[src/rtl/hamming_bit_serializer_pkg.sv]
// Shared types and defaults for the bit-serial Hamming feeder.
// Used by hamming_bit_serializer (optional feature macro: HAMMING_SER_PARITY_EN).
package hamming_pkg;

  typedef enum logic [1:0] {
    IDLE = 2'd0,
    CLR  = 2'd1,
    RUN  = 2'd2,
    DONE = 2'd3
  } ser_state_t;

  localparam int unsigned N_BITS_DEF = 16000;
  localparam int unsigned WORD_W_DEF = 32;
  localparam int unsigned CNT_W_DEF  = 14;

  // Number of bits needed to hold values 0..value-1.
  function automatic int unsigned clog2(input longint unsigned value);
    int unsigned res;
    res = 0;
    for (int i = 0; i < 64; i++) begin
      if ((64'd1 << i) < value) begin
        res = 32'(i + 1);
      end else begin
        res = res;
      end
    end
    return res;
  endfunction

endpackage

[src/rtl/hamming_bit_serializer_word_buf.sv]
// One-entry fall-through skid buffer for garbler/evaluator word pairs.
// Input words pass straight through when the consumer is ready and the entry is empty.
module hamming_word_buf #(
  parameter int unsigned DATA_W = 64
) (
  input  logic              clk_i,
  input  logic              rst_ni,
  input  logic              en_i,
  input  logic              flush_i,
  input  logic              in_valid_i,
  output logic              in_ready_o,
  input  logic [DATA_W-1:0] in_data_i,
  output logic              out_valid_o,
  input  logic              out_ready_i,
  output logic [DATA_W-1:0] out_data_o
);

  logic              full_q, full_d;
  logic [DATA_W-1:0] data_q, data_d;
  logic              accept_s;

  assign in_ready_o  = en_i & (~full_q | out_ready_i);
  assign accept_s    = in_valid_i & in_ready_o;
  assign out_valid_o = full_q | (en_i & in_valid_i);
  assign out_data_o  = full_q ? data_q : in_data_i;

  // Entry occupancy: refill while draining, capture only when the word cannot bypass.
  always_comb begin
    full_d = full_q;
    data_d = data_q;
    if (flush_i) begin
      full_d = 1'b0;
    end else if (full_q) begin
      if (out_ready_i) begin
        full_d = accept_s;
        data_d = in_data_i;
      end else begin
        full_d = 1'b1;
      end
    end else if (accept_s && !out_ready_i) begin
      full_d = 1'b1;
      data_d = in_data_i;
    end else begin
      full_d = 1'b0;
    end
  end

  // Entry registers.
  always_ff @(posedge clk_i or negedge rst_ni) begin
    if (!rst_ni) begin
      full_q <= 1'b0;
      data_q <= '0;
    end else begin
      full_q <= full_d;
      data_q <= data_d;
    end
  end

endmodule

[src/rtl/hamming_bit_serializer.sv]
// Word-to-bit serializer feeding the bit-serial Hamming distance core, one bit pair per clock.
// Define HAMMING_SER_PARITY_EN to add the running parity output.
module hamming_bit_serializer
  import hamming_pkg::*;
#(
  parameter int unsigned N_BITS = N_BITS_DEF,
  parameter int unsigned WORD_W = WORD_W_DEF,
  parameter int unsigned CNT_W  = CNT_W_DEF
) (
  input  logic              clk_i,
  input  logic              rst_ni,
  input  logic              start_i,
  input  logic              in_valid_i,
  output logic              in_ready_o,
  input  logic [WORD_W-1:0] g_word_i,
  input  logic [WORD_W-1:0] e_word_i,
  output logic              core_clr_o,
  output logic              g_bit_o,
  output logic              e_bit_o,
  output logic              bit_valid_o,
  output logic [CNT_W-1:0]  bit_cnt_o,
  output logic              frame_done_o
`ifdef HAMMING_SER_PARITY_EN
  ,
  output logic              parity_o
`endif
);

  localparam int unsigned N_WORDS = (N_BITS + WORD_W - 1) / WORD_W;
  localparam int unsigned SH_W    = clog2(WORD_W + 1);
  localparam logic [CNT_W-1:0] LAST_BIT  = CNT_W'(N_BITS - 1);
  localparam logic [CNT_W-1:0] WORDS_MAX = CNT_W'(N_WORDS);
  localparam logic [SH_W-1:0]  SH_FULL   = SH_W'(WORD_W);

  if (clog2(N_BITS + 1) > CNT_W) begin : g_cnt_w_check
    $error("CNT_W too narrow: 2**CNT_W must exceed N_BITS");
  end
  if (WORD_W < 1 || WORD_W > 64) begin : g_word_w_check
    $error("WORD_W must be in 1..64");
  end

  ser_state_t state_q, state_d;
  logic [WORD_W-1:0] g_sh_q, g_sh_d, e_sh_q, e_sh_d;
  logic [SH_W-1:0]   sh_cnt_q, sh_cnt_d;
  logic [CNT_W-1:0]  bit_cnt_q, bit_cnt_d, words_q, words_d;
  logic core_clr_q, core_clr_d, bit_valid_q, bit_valid_d, frame_done_q, frame_done_d;
  logic run_ph_s, emit_s, finish_s, sh_need_s, buf_en_s, buf_ready_s, buf_valid_s, load_s, accept_s;
  logic [2*WORD_W-1:0] buf_data_s;

  assign run_ph_s    = (state_q == CLR) || (state_q == RUN);
  assign emit_s      = (state_q == RUN) && (sh_cnt_q != '0);
  assign finish_s    = emit_s && (bit_cnt_q == LAST_BIT);
  assign sh_need_s   = (sh_cnt_q == '0) || (emit_s && (sh_cnt_q == SH_W'(1'b1)));
  // Stop taking words once the frame has all it needs, so surplus words stay upstream.
  assign buf_en_s    = run_ph_s && (words_q < WORDS_MAX) && !finish_s;
  assign buf_ready_s = run_ph_s && sh_need_s && !finish_s;
  assign load_s      = buf_ready_s && buf_valid_s;
  assign accept_s    = in_valid_i && in_ready_o;

  hamming_word_buf #(.DATA_W(2 * WORD_W)) u_word_buf (
    .clk_i       (clk_i),
    .rst_ni      (rst_ni),
    .en_i        (buf_en_s),
    .flush_i     (finish_s),
    .in_valid_i  (in_valid_i),
    .in_ready_o  (in_ready_o),
    .in_data_i   ({e_word_i, g_word_i}),
    .out_valid_o (buf_valid_s),
    .out_ready_i (buf_ready_s),
    .out_data_o  (buf_data_s)
  );

  // FSM state register.
  always_ff @(posedge clk_i or negedge rst_ni) begin
    if (!rst_ni) state_q <= IDLE;
    else         state_q <= state_d;
  end

  // FSM next-state logic.
  always_comb begin
    state_d = state_q;
    case (state_q)
      IDLE:    if (start_i) state_d = CLR;  else state_d = IDLE;
      CLR:     state_d = RUN;
      RUN:     if (finish_s) state_d = DONE; else state_d = RUN;
      DONE:    if (start_i) state_d = CLR;  else state_d = DONE;
      default: state_d = IDLE;
    endcase
  end

  // FSM outputs and datapath next values; counters clear on the way into CLR.
  always_comb begin
    g_sh_d    = g_sh_q;
    e_sh_d    = e_sh_q;
    sh_cnt_d  = sh_cnt_q;
    bit_cnt_d = bit_cnt_q;
    words_d   = words_q;
    if (finish_s) begin
      g_sh_d   = '0;
      e_sh_d   = '0;
      sh_cnt_d = '0;
    end else if (load_s) begin
      g_sh_d   = buf_data_s[WORD_W-1:0];
      e_sh_d   = buf_data_s[2*WORD_W-1:WORD_W];
      sh_cnt_d = SH_FULL;
    end else if (emit_s) begin
      g_sh_d   = g_sh_q >> 1;
      e_sh_d   = e_sh_q >> 1;
      sh_cnt_d = sh_cnt_q - SH_W'(1'b1);
    end else begin
      sh_cnt_d = sh_cnt_q;
    end
    if (state_d == CLR) begin
      bit_cnt_d = '0;
      words_d   = '0;
    end else begin
      if (emit_s) bit_cnt_d = bit_cnt_q + CNT_W'(1'b1);
      else        bit_cnt_d = bit_cnt_q;
      if (accept_s) words_d = words_q + CNT_W'(1'b1);
      else          words_d = words_q;
    end
    core_clr_d   = (state_d == CLR);
    frame_done_d = (state_d == DONE);
    bit_valid_d  = (sh_cnt_d != '0);
  end

  // Datapath and output registers.
  always_ff @(posedge clk_i or negedge rst_ni) begin
    if (!rst_ni) begin
      g_sh_q       <= '0;
      e_sh_q       <= '0;
      sh_cnt_q     <= '0;
      bit_cnt_q    <= '0;
      words_q      <= '0;
      core_clr_q   <= 1'b0;
      bit_valid_q  <= 1'b0;
      frame_done_q <= 1'b0;
    end else begin
      g_sh_q       <= g_sh_d;
      e_sh_q       <= e_sh_d;
      sh_cnt_q     <= sh_cnt_d;
      bit_cnt_q    <= bit_cnt_d;
      words_q      <= words_d;
      core_clr_q   <= core_clr_d;
      bit_valid_q  <= bit_valid_d;
      frame_done_q <= frame_done_d;
    end
  end

  // The shift register empties to zero, so its LSBs double as the idle-safe bit outputs.
  assign g_bit_o      = g_sh_q[0];
  assign e_bit_o      = e_sh_q[0];
  assign bit_valid_o  = bit_valid_q;
  assign bit_cnt_o    = bit_cnt_q;
  assign core_clr_o   = core_clr_q;
  assign frame_done_o = frame_done_q;

`ifdef HAMMING_SER_PARITY_EN
  logic parity_q, parity_d;

  // Running parity of the frame's Hamming count.
  always_comb begin
    if (state_d == CLR) parity_d = 1'b0;
    else if (emit_s)    parity_d = parity_q ^ g_sh_q[0] ^ e_sh_q[0];
    else                parity_d = parity_q;
  end

  // Parity register.
  always_ff @(posedge clk_i or negedge rst_ni) begin
    if (!rst_ni) parity_q <= 1'b0;
    else         parity_q <= parity_d;
  end

  assign parity_o = parity_q;
`endif

endmodule
[config.mk]
export PLATFORM = ihp-sg13g2
export DESIGN_NAME = hamming_bit_serializer
export DESIGN_NICKNAME = d
export VERILOG_FILES = /design/src/rtl/hamming_bit_serializer_pkg.sv /design/src/rtl/hamming_bit_serializer_word_buf.sv /design/src/rtl/hamming_bit_serializer.sv
export SDC_FILE = /design/constraint.sdc
export NUM_CORES = 1
export LEC_CHECK = 0
export ABC_AREA = 1
export BUFFER_PORTS_ARGS = -buffer_cell sg13g2_buf_2
export CAP_MARGIN = 30
export CORE_MARGIN = 35
export CORE_UTILIZATION = 55
export DETAILED_ROUTE_END_ITERATION = 8
export PLACE_DENSITY = 0.82
export SYNTH_ARGS = -nofsm -noshare
export SYNTH_HDL_FRONTEND = slang
export SYNTH_SLANG_ARGS = --single-unit
[constraint.sdc]
create_clock -name clk_i -period 1.8 [get_ports clk_i]
set_input_delay 0.18 -clock clk_i [delete_from_list [all_inputs] [get_ports clk_i]]
set_output_delay 0.18 -clock clk_i [all_outputs]
set_load 0.02 [all_outputs]
==> metrics.yaml <==
area_growth_pct: 19.3
finalPower_w: 0.0168
dp_hpwl_mm: 24.4
yosys_warnings: 1
ioPinCount: 88
worstSetupStartpoint: "state_q[1]$_DFF_PN0_"
yosysSeqAreaShare: 0.484
die_x_um: 246
clkTransAtPathRegs_ps: 30
vdd_drop_max_uv: 25800
syn_area_um2: 17000
overflow: 0
drtAntennaViolNets: 0
dr.pass1.iters: 4
grt_max_degree: 17
power.density_nw_per_um2: 828
grtUsageTotal: 0.0716
vias_per_cell: 5.76
instances_no_fill: 1331
drc: 0
finalSetupViolCount: 0
wl_metal4_um: 990
row_count: 45
period_share: 0.951
antenna_cells: 0
cap_violations: 0
portBuffers: 87
most-common-layout-cells: "335 x nand2_1, 168 x dfrbpq_1, 134 x nand3_1"
drtIter0Drc: 252
num_vias: 7668
drv_fanout: 1
cts_root_buf: "buf_8"
initial_utilization: 0.569
worst_slew_pin_slew_ps: 276
r2r-start: "state_q[1]$_DFF_PN0_"
fmax_mhz: 584
die_y_um: 246
reg2reg_slack_ps: 110
wl_metal3_mm: 13.7
worstPathArrival_ps: 1530
clock_skew_ps: 9.86
relSlewSlack: 0.890
r2r_end: "u_word_buf.data_q[7]$_DFFE_PN0P_"
wl_metal2_mm: 18.4
antenna_found_initial: 0
grt_pass1_vias: 7975
gp_congestion: 0.502
cts_made_buffers: 49
core_um2: 29900
period_minus_slack_ps: 1710
die-area_um2: 60400
synth.distinct_cells: 29
crit_type: "register to output pin"
ys_seq_elements: 168
worstRegToRegCells: 12
tns_ps: 0
endpoint_kind: "output pin"
htreeDepth: 5
cts_num_sinks: 168
cp.required_ps: 1620
clockBufferDepth: 3
crit_path_end: "in_ready_o"
violations: "max-fanout violations"
wire_per_inst_um: 24.9
critPathMaxFanout: 6
synth_nets: 1118
grt_pass1_wl_mm: 52.4
finalHoldViolCount: 0
hp-class: "primary input to register"
slew_violations: 0
worstSkewPairLatency_ps: 370
cts_tree: "done"
cp-start-kind: "register"
drt_wl_total_mm: 33.1
syn_area_per_cell_um2: 16.2
layout.nets: 1393
synthCells: 1050
status: "finished, violations left"
n_tap_cell: 0
place_inst: 1212
synth-main-ff-cell: "dfrbpq_1"
rsz0062_at_grt: "true"
final_common_cell: "nand2_1"
drive_above_1_share: 0.243
leakagePower_nw: 755
sequential cells by signal, summed over array words and instances, names as in the netlist:
name               cells
e_sh_q                32
core_clr_o             1
u_word_buf.full_q      1
words_q               14
sh_cnt_q               6
state_q                2
bit_valid_o            1
bit_cnt_o             14
u_word_buf.data_q     64
g_sh_q                32
frame_done_o           1
final cells by class:
cell class	instances	area, um2
fill	1427	9600
sequential	168	8230
multi-input combinational	783	7270
timing repair buffer	292	3040
clock buffer	49	1500
inverter	31	187
clock inverter	8	43.5
cells by family (layout without fill, tap and decap cells):
kind of cell | after synthesis | count (layout) | synth area share
AOI/OAI and AO/OA | 22 | 22 | 0.0121
xor gates and xnor gates | 2 | 2 | 0.00171
buffers and inverters | 99 | 380 | 0.0883
DFF | 168 | 168 | 0.484
muxes | 62 | 62 | 0.0662
and+or+nand+nor | 697 | 697 | 0.348
worst min-delay path by stage:
| stage | cells past startpoint | slack [ps] | to | startpoint |
|---|---|---|---|---|
| 5_1_grt | 3 | 4 | u_word_buf.data_q[29]$_DFFE_PN0P_ | g_word_i[29] |
| 2_1_floorplan | 2 | 250 | words_q[9]$_DFFE_PN0P_ | words_q[9]$_DFFE_PN0P_ |
| 3_3_place_gp | 1 | 270 | words_q[12]$_DFFE_PN0P_ | words_q[12]$_DFFE_PN0P_ |
| 4_1_cts | 3 | 4 | u_word_buf.data_q[31]$_DFFE_PN0P_ | g_word_i[31] |
| 3_5_place_dp | 2 | 270 | words_q[9]$_DFFE_PN0P_ | words_q[9]$_DFFE_PN0P_ |
| 6_report | 3 | 20 | u_word_buf.data_q[26]$_DFFE_PN0P_ | g_word_i[26] |
through the flow:
| step | worst slack, ps | instance area [um2] | hold slack (ps) | util |
|---|---|---|---|---|
| floorplan | 357 | 17000 | 255 | - |
| global placement | 118 | 17600 | 266 | 0.591 |
| detailed placement | -310 | 17700 | 265 | 0.591 |
| CTS | 0.368 | 20100 | 3.63 | 0.674 |
| global route | -16.4 | 20300 | 4.11 | 0.679 |
| finish | 87.6 | 20300 | 19.2 | 0.679 |
synthesized netlist by cell type (all sizes together) (3+ instances only):
| library cell | count | area, um2 |
|---|---|---|
| dfrbpq | 168 | 8230 |
| inv | 31 | 185 |
| nand2 | 463 | 3820 |
| buf | 68 | 1320 |
| nor3 | 24 | 225 |
| o21ai | 12 | 109 |
| nand2b | 3 | 27.2 |
| nor2b | 18 | 174 |
| nor2 | 46 | 352 |
| nand4 | 3 | 32.7 |
| mux2 | 62 | 1120 |
| a21oi | 10 | 96.2 |
| nand3 | 134 | 1220 |
power by group:
part           internal, W  switching (W)
Clock              0.00265        0.00124
Sequential         0.00691       0.000497
Combinational      0.00244        0.00306
Total               0.0120        0.00479
worst max-delay path, stage by stage (launching register included):
cell	delay (ps)
dfrbpq_1	190
inv_2	50
nor2_2	90
nor2b_2	170
nand3_1	130
buf_1	140
inv_2	80
nor2_1	70
and3_1	130
buf_8	90
metal layers:
| metal | up-vias | global-route usage | share of wire |
|---|---|---|---|
| Metal5 | - | 0 | 0 |
| Metal4 | 0 | 0.00182 | 0.030 |
| Metal3 | 164 | 0.110 | 0.41 |
| Metal2 | 3433 | 0.182 | 0.56 |
| Metal1 | 4071 | - | - |
what timing repair did:
| action | in CTS | in global routing |
|---|---|---|
| hold endpoints to repair | 57 | 2 |
| pin swaps | 0 | 2 |
| resized for setup | 2 | 20 |
| setup endpoints to repair | 50 | 72 |
| setup buffers | 0 | 4 |
| hold buffers | 57 | 2 |
No activity file was read; power rests on OpenSTA's default activity.
